**config.mk**
```make
export PLATFORM = asap7
export DESIGN_NAME = fetch_stage
export DESIGN_NICKNAME = d
export VERILOG_FILES = /design/src/rtl/core_pkg.sv /design/src/rtl/fetch_skid_buffer.sv /design/src/rtl/fetch_stage.sv
export SDC_FILE = /design/constraint.sdc
export NUM_CORES = 1
export LEC_CHECK = 0
export BUFFER_PORTS_ARGS = -buffer_cell BUFx3_ASAP7_75t_R
export CORE_ASPECT_RATIO = 1.4
export CORE_MARGIN = 1
export CORE_UTILIZATION = 55
export CORNER = BC
export DETAILED_ROUTE_END_ITERATION = 6
export PLACE_DENSITY = 0.79
export SLEW_MARGIN = 15
export SYNTH_ARGS = -nofsm -noshare
export SYNTH_HDL_FRONTEND = slang
export SYNTH_SLANG_ARGS = --single-unit
```
**constraint.sdc**
```tcl
# times in ps, capacitances in fF
create_clock -name clk -period 400 [get_ports clk]
set_input_delay 60 -clock clk [delete_from_list [all_inputs] [get_ports clk]]
set_output_delay 60 -clock clk [all_outputs]
set_load 0.5 [all_outputs]
```
**src/rtl/core_pkg.sv**
```systemverilog
// core_pkg: definitions shared by the fetch stage and the main decoder.
//   fetch_state_t : fetch FSM encoding (S_REQ / S_WAIT / S_DROP)
//   fetch_entry_t : {instr, pc} pair carried by the IF/ID slot and skid buffer
//   OPCODE_MSB/LSB: opcode field location inside an instruction word
//   word_align()  : force an address onto a 4-byte boundary
package core_pkg;

  localparam int INSTR_W    = 32;
  localparam int OPCODE_MSB = 31;
  localparam int OPCODE_LSB = 26;
  localparam int OPCODE_W   = OPCODE_MSB - OPCODE_LSB + 1;

  typedef enum logic [1:0] {
    S_REQ  = 2'd0,  // presenting a request for the current PC
    S_WAIT = 2'd1,  // one request outstanding, response is on the good path
    S_DROP = 2'd2   // one request outstanding, response is wrong-path
  } fetch_state_t;

  typedef struct packed {
    logic [INSTR_W-1:0] instr;
    logic [31:0]        pc;
  } fetch_entry_t;

  function automatic logic [31:0] word_align(input logic [31:0] addr);
    return {addr[31:2], 2'b00};
  endfunction

endpackage

```
**src/rtl/fetch_skid_buffer.sv**
```systemverilog
// fetch_skid_buffer: single-entry holding register for a fetched {instr, pc}
// that arrives while the IF/ID slot is occupied and stalled.
//   clk, reset  : clock, synchronous active-high reset
//   flush       : drop any held entry (wins over load/unload)
//   load        : capture load_entry
//   unload      : entry has been moved out; may coincide with load
//   load_entry  : incoming {instr, pc}
//   full        : an entry is held
//   entry       : held {instr, pc}
module fetch_skid_buffer
  import core_pkg::*;
(
  input  logic         clk,
  input  logic         reset,
  input  logic         flush,
  input  logic         load,
  input  logic         unload,
  input  fetch_entry_t load_entry,
  output logic         full,
  output fetch_entry_t entry
);

  logic         full_q, full_d;
  fetch_entry_t entry_q, entry_d;

  always_comb begin
    full_d  = full_q;
    entry_d = entry_q;
    if (flush) begin
      full_d = 1'b0;
    end else begin
      if (unload) full_d = 1'b0;
      // Load after unload so a same-cycle unload+load leaves the buffer full.
      if (load) begin
        full_d  = 1'b1;
        entry_d = load_entry;
      end
    end
  end

  always_ff @(posedge clk) begin
    if (reset) begin
      full_q  <= 1'b0;
      entry_q <= '0;
    end else begin
      full_q  <= full_d;
      entry_q <= entry_d;
    end
  end

  assign full  = full_q;
  assign entry = entry_q;

endmodule

```
**src/rtl/fetch_stage.sv**
```systemverilog
// fetch_stage: instruction fetch for the MIPS core. Owns the PC, issues one
// word request at a time to instruction memory, and feeds a registered IF/ID
// slot to the decoder. Downstream redirects retarget the PC and squash any
// in-flight or buffered wrong-path instruction.
//   clk, reset                     : clock, synchronous active-high reset
//   imem_req_valid/ready/addr      : request channel (addr = aligned PC)
//   imem_resp_valid/data           : response, always accepted
//   redirect_valid/redirect_pc     : taken branch/jump target from downstream
//   if_valid/id_ready              : IF/ID slot handshake
//   if_instr/if_opcode/if_pc/if_pc_plus4 : slot contents
module fetch_stage
  import core_pkg::*;
#(
  parameter logic [31:0] RESET_PC = 32'h0000_0000
) (
  input  logic               clk,
  input  logic               reset,
  output logic               imem_req_valid,
  input  logic               imem_req_ready,
  output logic [31:0]        imem_req_addr,
  input  logic               imem_resp_valid,
  input  logic [INSTR_W-1:0] imem_resp_data,
  input  logic               redirect_valid,
  input  logic [31:0]        redirect_pc,
  output logic               if_valid,
  input  logic               id_ready,
  output logic [INSTR_W-1:0] if_instr,
  output logic [OPCODE_W-1:0] if_opcode,
  output logic [31:0]        if_pc,
  output logic [31:0]        if_pc_plus4
);

  fetch_state_t state_q, state_d;
  logic [31:0]  pc_q, pc_d;
  logic [31:0]  fetch_pc_q, fetch_pc_d;   // address of the outstanding request
  logic         if_valid_q, if_valid_d;
  fetch_entry_t slot_q, slot_d;
  logic [31:0]  pc_plus4_q, pc_plus4_d;

  logic         skid_full, skid_load, skid_unload, skid_flush;
  fetch_entry_t skid_entry, resp_entry, slot_src;
  logic         slot_load;
  logic         req_fire, resp_take, consume;

  // Requests stop once the skid buffer is full: there is nowhere left to put
  // another response. A redirect suppresses the request so the old PC is
  // never accepted in the redirect cycle.
  assign imem_req_valid = !reset && (state_q == S_REQ) && !skid_full && !redirect_valid;
  assign imem_req_addr  = word_align(pc_q);

  assign req_fire   = imem_req_valid && imem_req_ready;
  assign resp_take  = imem_resp_valid && (state_q == S_WAIT) && !redirect_valid;
  assign consume    = if_valid_q && id_ready;
  assign resp_entry = '{instr: imem_resp_data, pc: fetch_pc_q};

  always_comb begin
    state_d     = state_q;
    pc_d        = pc_q;
    fetch_pc_d  = fetch_pc_q;
    if_valid_d  = if_valid_q;
    slot_d      = slot_q;
    pc_plus4_d  = pc_plus4_q;
    slot_load   = 1'b0;
    slot_src    = resp_entry;
    skid_load   = 1'b0;
    skid_unload = 1'b0;
    skid_flush  = 1'b0;

    if (redirect_valid) begin
      pc_d       = word_align(redirect_pc);
      if_valid_d = 1'b0;
      skid_flush = 1'b1;
      case (state_q)
        // A response landing this cycle retires the outstanding request
        // (discarded); otherwise the one still in flight must be dropped.
        S_WAIT, S_DROP: state_d = imem_resp_valid ? S_REQ : S_DROP;
        default:        state_d = S_REQ;
      endcase
    end else begin
      if (req_fire) begin
        pc_d       = pc_q + 32'd4;
        fetch_pc_d = imem_req_addr;
        state_d    = S_WAIT;
      end else if (imem_resp_valid && (state_q != S_REQ)) begin
        state_d = S_REQ;
      end

      if (consume) begin
        if (skid_full) begin
          // Older buffered instruction goes first.
          slot_load   = 1'b1;
          slot_src    = skid_entry;
          skid_unload = 1'b1;
          skid_load   = resp_take;
        end else if (resp_take) begin
          slot_load = 1'b1;
        end else begin
          if_valid_d = 1'b0;
        end
      end else if (resp_take) begin
        if (!if_valid_q) slot_load = 1'b1;
        else             skid_load = 1'b1;
      end

      if (slot_load) begin
        if_valid_d = 1'b1;
        slot_d     = slot_src;
        pc_plus4_d = slot_src.pc + 32'd4;
      end
    end
  end

  always_ff @(posedge clk) begin
    if (reset) begin
      state_q    <= S_REQ;
      pc_q       <= RESET_PC;
      fetch_pc_q <= RESET_PC;
      if_valid_q <= 1'b0;
      slot_q     <= '0;
      pc_plus4_q <= '0;
    end else begin
      state_q    <= state_d;
      pc_q       <= pc_d;
      fetch_pc_q <= fetch_pc_d;
      if_valid_q <= if_valid_d;
      slot_q     <= slot_d;
      pc_plus4_q <= pc_plus4_d;
    end
  end

  fetch_skid_buffer u_skid (
    .clk        (clk),
    .reset      (reset),
    .flush      (skid_flush),
    .load       (skid_load),
    .unload     (skid_unload),
    .load_entry (resp_entry),
    .full       (skid_full),
    .entry      (skid_entry)
  );

  assign if_valid    = if_valid_q;
  assign if_instr    = slot_q.instr;
  assign if_opcode   = slot_q.instr[OPCODE_MSB:OPCODE_LSB];
  assign if_pc       = slot_q.pc;
  assign if_pc_plus4 = pc_plus4_q;

endmodule

```
==> results of run 1 <==
==> final timing paths <==
| path | endpoint | slack [ps] | depth (start not counted) |
|---|---|---|---|
| setup / recovery | if_instr[26] | 61 | 7 |
| hold reg to reg | if_pc[31] | 42 | 1 |
| setup reg to reg | if_instr[26] | 61 | 7 |
| hold / removal | state_q[1] | 4 | 3 |
==> registers in the layout, indices dropped and copies added, names as in the netlist <==
register,flops
u_skid.entry,62
if_valid,1
fetch_pc_q,30
state_q,2
if_instr,32
pc_q,30
u_skid.full,1
if_pc_plus4,30
if_pc,30
==> power by group through the flow <==
stage	clock network, W	registers (W)	logic [W]
final	0.000663	0.000865	0.000147
after global routing	0.000693	0.000866	0.000154
after CTS	0.000667	0.000865	0.000148
after detailed placement	0	0.000891	0.000147
after global placement	0	0.000890	0.000146
after floorplan	0	0.000885	0.000107
==> metal layers <==
layer | vias to the layer above | track usage | share of wire
M7 | - | 0 | 0
M6 | 0 | 0 | 0
M5 | 0 | 0.02583 | 0.030
M4 | 109 | 0.02544 | 0.095
M3 | 799 | 0.2259 | 0.49
M2 | 6765 | 0.2589 | 0.39
M1 | 4992 | - | -
==> through the flow <==
stage / total power [W] / hold WS (ps) / cell area, µm²
3_3_place_gp: 0.001036 / 41.14 / 185.4
3_5_place_dp: 0.001037 / 41.51 / 185.4
6_report: 0.001676 / 4.243 / 191.6
5_1_grt: 0.001713 / 0.04922 / 191.6
4_1_cts: 0.001680 / 1.499 / 191.6
2_1_floorplan: 0.0009913 / 39.07 / 169.3
==> final cells by class <==
class	instances	share of cell area
Tie cell	6	0.001369
Sequential cell	218	0.3317
Clock inverter	1	0.0003804
Multi-Input combinational cell	876	0.4657
Inverter	164	0.03758
Timing Repair Buffer	233	0.1084
Tap cell	152	0.02313
Clock buffer	41	0.03173
==> synthesized netlist by cell type (all sizes together), types with 13 or more instances <==
master	n	area, µm²
DFFHQN	218	63.57
INV	164	7.173
NAND2	141	12.33
OA211	139	16.21
BUF	123	9.142
AO21	96	8.398
AND2	85	7.436
OA21	72	7.348
AND3	59	5.161
NOR2	49	4.287
OR4	35	3.601
OR3	33	2.887
OR2	29	2.624
AOI21	28	3.266
OR5	17	1.983
AO32	14	1.633
XNOR2	13	2.085
==> cell families (layout without fill, tap and decap cells) <==
| logic type | after synthesis | count (layout) | synth area share |
|---|---|---|---|
| flip-flops | 218 | 218 | 0.3761 |
| buffers and inverters | 287 | 439 | 0.09652 |
| XOR/XNOR | 20 | 20 | 0.01898 |
| other | 1 | 6 | 0.0002588 |
| AO/OA/AOI/OAI | 391 | 391 | 0.2559 |
| AND/OR/NAND/NOR | 465 | 465 | 0.2523 |
==> tightest hold or removal path, stage by stage <==
cell and delay (ps):
BUFx3 11, OR4x1 11, INVx1 5
==> summary.txt, run 1 <==
Floorplan
  – Rows: 76
  – Initial Util: 0.5588
  – Die ar.: approximately 380 µm²
  – Chip height: about 23 µm
  – Die width: ~17 µm
  – I/O pin cnt: roughly 210
  – Core footprint: 302.5 µm²

Drt
  – Initial drt markers: between 300 and 400
  – Wl on M2: 1385 µm
  – WL final: about 3600 µm
  – Vias: approximately 13000
  – Routed WL per cell: about 2.1 µm
  – Via density: ~7.5
  – WL M4: between 300 and 400 µm
  – DRC viols: 0
  – M3 WL: ~1700 µm
  – Routed Antenna Nets: 0
  – First-pass iteration count of the detailed router: 4

Critical path
  – Critical Path End Type: register
  – Worst reg2reg path startpoint: u_skid.full
  – Crit Path Category: reg -> reg
  – Worst Setup SP: u_skid.full
  – Delay-heaviest family, CP: buffers and inverters
  – Peak fanout along the critical path: 58
  – Worst endpoint required time: about 470 ps
  – Crit-path cells: NOR2x1 -> BUFx3 -> AND2x2 -> BUFx3 -> OA211x2 -> AO21x1 -> AND2x2
  – Crit path launch type: register
  – WP data arrival: 406 ps
  – Bufs and invs on worst path: 2
  – Max stage delay on crit path: 58 ps
  – Slowest cell on crit path: DFFHQNx1

Global routing
  – Largest net degree at the start of global routing: 63
  – Vias in the first global route: ~11000
  – GRT Total Usage: 0.1103
  – Global route overflow: 0
  – First-pass GRT wire length: around 5700 µm

Pwr
  – Comb pwr share: 0.088
  – VDD IR-drop max: between 0.003 and 0.004 V
  – Pwr/cell area: roughly 9000 nW/µm²
  – Switching share of power: 0.2288
  – Share of power burned in registers: 0.516
  – Leakage dissipation: 134.3 nW
  – Cell internal pwr: ~0.0013 W
  – Net Sw Power: 0.0003833 W
  – Clock power share: 0.396

Layout
  – Layout cell share with drive strength beyond 1: 0.4094
  – Most frequent cells in the layout: BUFx3, DFFHQNx1, INVx1
  – Area Growth Syn to Fin: 13.37%
  – Final nets: about 1600
  – Post-layout util: 0.6335
  – Fillcell total: 1637
  – Seq. cell area: roughly 64 µm²
  – Diodes inserted: 0
  – Commonest non-fill, non-tap cell in the layout: BUFx3
  – Area of the multi-input gates: between 80 and 90 µm²
  – Finished Layout Cells: between 1500 and 2000

Logic synthesis
  – Post-synthesis cell area: around 170 µm²
  – Main synth FF type: DFFHQNx1
  – Seq/Total Area, Yosys: 0.3761
  – Async S/R FF share, synth: 0
  – Synth Instances: approximately 1400
  – FF+latch count, synth: 218
  – Synth unique cells: 35
  – Synth warn: 1
  – Syn avg cell area: 0.1223 µm²

Timing
  – Measured slew at the worst slew-check pin: 148.8 ps
  – Final hold viol count: 0
  – Count of final setup violators: 0
  – Min setup slack post-route: roughly 61 ps
  – Max Fclk: a little under 3000 MHz
  – Slew HR: 0.5350
  – Final Max Slew Viols: 0
  – Crit share post-route: 0.8463
  – Tmin final: 338.5 ps
  – Setup TNS: 0 ps
  – Setup Skew: 5.056 ps
  – RSZ-0062 raised after global routing: false

Flow run
  – Max_cap viols: 0

CTS
  – CTS root buf: BUFx4
  – CTS tree: done
  – Gates resized, CTS repair: 0
  – Post-CTS setup buffers: 0
  – Worst-case clock buffer depth: 3
  – Worst-path clk slew: approximately 13 ps
  – Clock Latency Late Sink: 72 ps
  – Post-cts hold buffer count: 1
  – CTS H-tree depth: 1
  – Sink Count: between 200 and 250
  – Num CTS Buffers: 24

Place
  – Gp weighted congestion: about 0.55
  – DP HPWL: 2627 µm
  – PortBufs: 197
  – DP Worst Slack: ~76 ps
  – Cell total after placement: 1648

Outcome
  – Status: finished clean

Min path
  – Worst Hold Class: in -> reg
  – HP Start: imem_resp_valid
Note: power is estimated with default switching activity, not from simulation.
==> run 2: changes to the inputs <==
==> constraint.sdc (replaced) <==
# times in ps, capacitances in fF
create_clock -name clk -period 350 [get_ports clk]
set_input_delay 52.5 -clock clk [delete_from_list [all_inputs] [get_ports clk]]
set_output_delay 52.5 -clock clk [all_outputs]
set_load 0.5 [all_outputs]
==> summary.txt, run 2 (synthesized netlist as in run 1, its figures left out) <==
Outcome
  – Status: finished clean

Global routing
  – Vias in the first global route: 11290 (-1.2%)
  – GRT Total Usage: 0.1090 (-0.001311)
  – Global route overflow: 0 (unchanged)
  – Largest net degree at the start of global routing: 59 (-6.3%)
  – First-pass GRT wire length: 5610 µm (-1.1%)

Drt
  – Routed WL per cell: 2.070 µm (-2.3%)
  – WL M4: 339 µm (-0.88%)
  – Initial drt markers: 286 (-19%)
  – First-pass iteration count of the detailed router: 4 (unchanged)
  – DRC viols: 0 (unchanged)
  – Routed Antenna Nets: 0 (unchanged)
  – WL final: 3559 µm (-0.73%)
  – Wl on M2: 1388 µm (+0.22%)
  – M3 WL: 1727 µm (-1.3%)
  – Via density: 7.353 (-1.8%)
  – Vias: 12640 (-0.20%)

Timing
  – Slew HR: 0.6682 (+0.1333)
  – Final hold viol count: 0 (unchanged)
  – Min setup slack post-route: 57.88 ps (-3.596 ps)
  – Final Max Slew Viols: 0 (unchanged)
  – Count of final setup violators: 0 (unchanged)
  – Max Fclk: 3423 MHz (+16%)
  – RSZ-0062 raised after global routing: false
  – Crit share post-route: 0.8346 (-0.01168)
  – Measured slew at the worst slew-check pin: 106.2 ps (-42.65 ps)
  – Setup Skew: 4.854 ps (-0.2020 ps)
  – Setup TNS: 0 ps (unchanged)
  – Tmin final: 292.1 ps (-46.40 ps)
  – WHS: 4.123 ps (-0.1194 ps)

Critical path
  – Crit Path Category: reg -> reg
  – Worst endpoint required time: 410 ps (-57 ps)
  – Crit path launch type: register
  – Critical Path End Type: register
  – Peak fanout along the critical path: 46 (-21%)
  – Reg-to-reg setup timing slack: 58 ps (-4 ps)
  – WP data arrival: 352 ps (-54 ps)

Floorplan
  – Initial Util: 0.5588 (unchanged)
  – Die ar.: 382.4 µm² (unchanged)
  – I/O pin cnt: 206 (unchanged)
  – Rows: 76 (unchanged)
  – Chip height: 22.74 µm (unchanged)
  – Die width: 16.82 µm (unchanged)
  – Core footprint: 302.5 µm² (unchanged)

CTS
  – Sink Count: 218 (unchanged)
  – Post-cts hold buffer count: 22 (+21)
  – CTS H-tree depth: 1 (unchanged)
  – CTS root buf: BUFx4
  – Num CTS Buffers: 25 (+4.2%)
  – Post-CTS setup buffers: 0 (unchanged)
  – Clock Latency Late Sink: 71 ps (about the same)
  – Worst-path clk slew: 13 ps (about the same)
  – Gates resized, CTS repair: 0 (unchanged)
  – Worst-case clock buffer depth: 3 (unchanged)
  – CTS tree: done

Layout
  – Max reg flops: 62 (unchanged)
  – Final nets: 1622 (+1.8%)
  – Most frequent cells in the layout: DFFHQNx1, BUFx3, INVx1
  – Diodes inserted: 0 (unchanged)
  – Area Growth Syn to Fin: 14.68%
  – Layout cell share with drive strength beyond 1: 0.4199 (+0.01055)

Flow run
  – Max_cap viols: 0 (unchanged)

Place
  – PortBufs: 197 (unchanged)
  – Gp weighted congestion: 0.5559 (+0.78%)
  – DP HPWL: 2582 µm (-1.7%)
  – DP Worst Slack: 64.28 ps (-11.81 ps)

Pwr
  – Pwr/cell area: 9972 nW/µm² (+14%)
  – Tot Pwr: 0.001933 W (+15%)
  – VDD IR-drop max: 0.003997 V (+21%)
  – Leakage dissipation: 135.6 nW (+0.99%)

Min path
  – Worst Hold Class: in -> reg
-- run 2: cell count changes in the layout (fill, tap and decap cells not counted) --
cell,before,now
BUFx6f,7,10
BUFx4f,10,4
BUFx12,2,4
BUFx2,5,40
INVx3,2,3
BUFx3,225,218
-- run 2: area by class of cell --
cell class,count,area [µm²]
repair buffers,261,22.93
clock buffers,40,6.065
flip-flops and latches,218,63.57
multi-input cells,876,89.24
inverters,164,7.203
well taps,152,4.432
fillers,1565,108.7
clock inverters,2,0.1458
tie cells,6,0.2624
-- run 2: per-layer routing --
metal | GRT usage | share of wire | vias up
M2 | 0.2584 | 0.39 | 6762
M4 | 0.02513 | 0.095 | 99
M5 | 0.02530 | 0.029 | 0
M1 | - | - | 5049
M6 | 0 | 0 | 0
M7 | 0 | 0 | -
M3 | 0.2212 | 0.49 | 730
-- run 2: final timing paths --
| path | start | endpoint | depth (start not counted) |
|---|---|---|---|
| hold / removal | redirect_pc[31] | pc_q[31] | 3 |
| setup / recovery | u_skid.full | if_pc_plus4[18] | 7 |
| hold reg to reg | if_pc[31] | if_pc[31] | 1 |
| setup reg to reg | u_skid.full | if_pc_plus4[18] | 7 |
-- run 2: per-stage QoR --
stage                     cells  instance area (µm²)  utilization
after floorplan            1387                169.3            -
final                      1719                193.9       0.6408
after global routing       1719                193.9       0.6408
after global placement     1644                185.2       0.6123
after detailed placement   1644                185.2       0.6123
after CTS                  1708                193.1       0.6382
-- run 2: where the power goes --
part           switching (W)  internal, W  total [W]
Sequential         0.0000253     0.000963   0.000989
Combinational      0.0000830    0.0000933   0.000176
Clock               0.000333     0.000435   0.000768
-- run 2: critical path: stages, from the launching register on --
cell and delay [ps]:
DFFHQNx1 58, NOR2x1 22, BUFx6f 28, AND3x1 27, AO221x1 42, OR4x1 43, OR5x1 38, NAND3x1 13
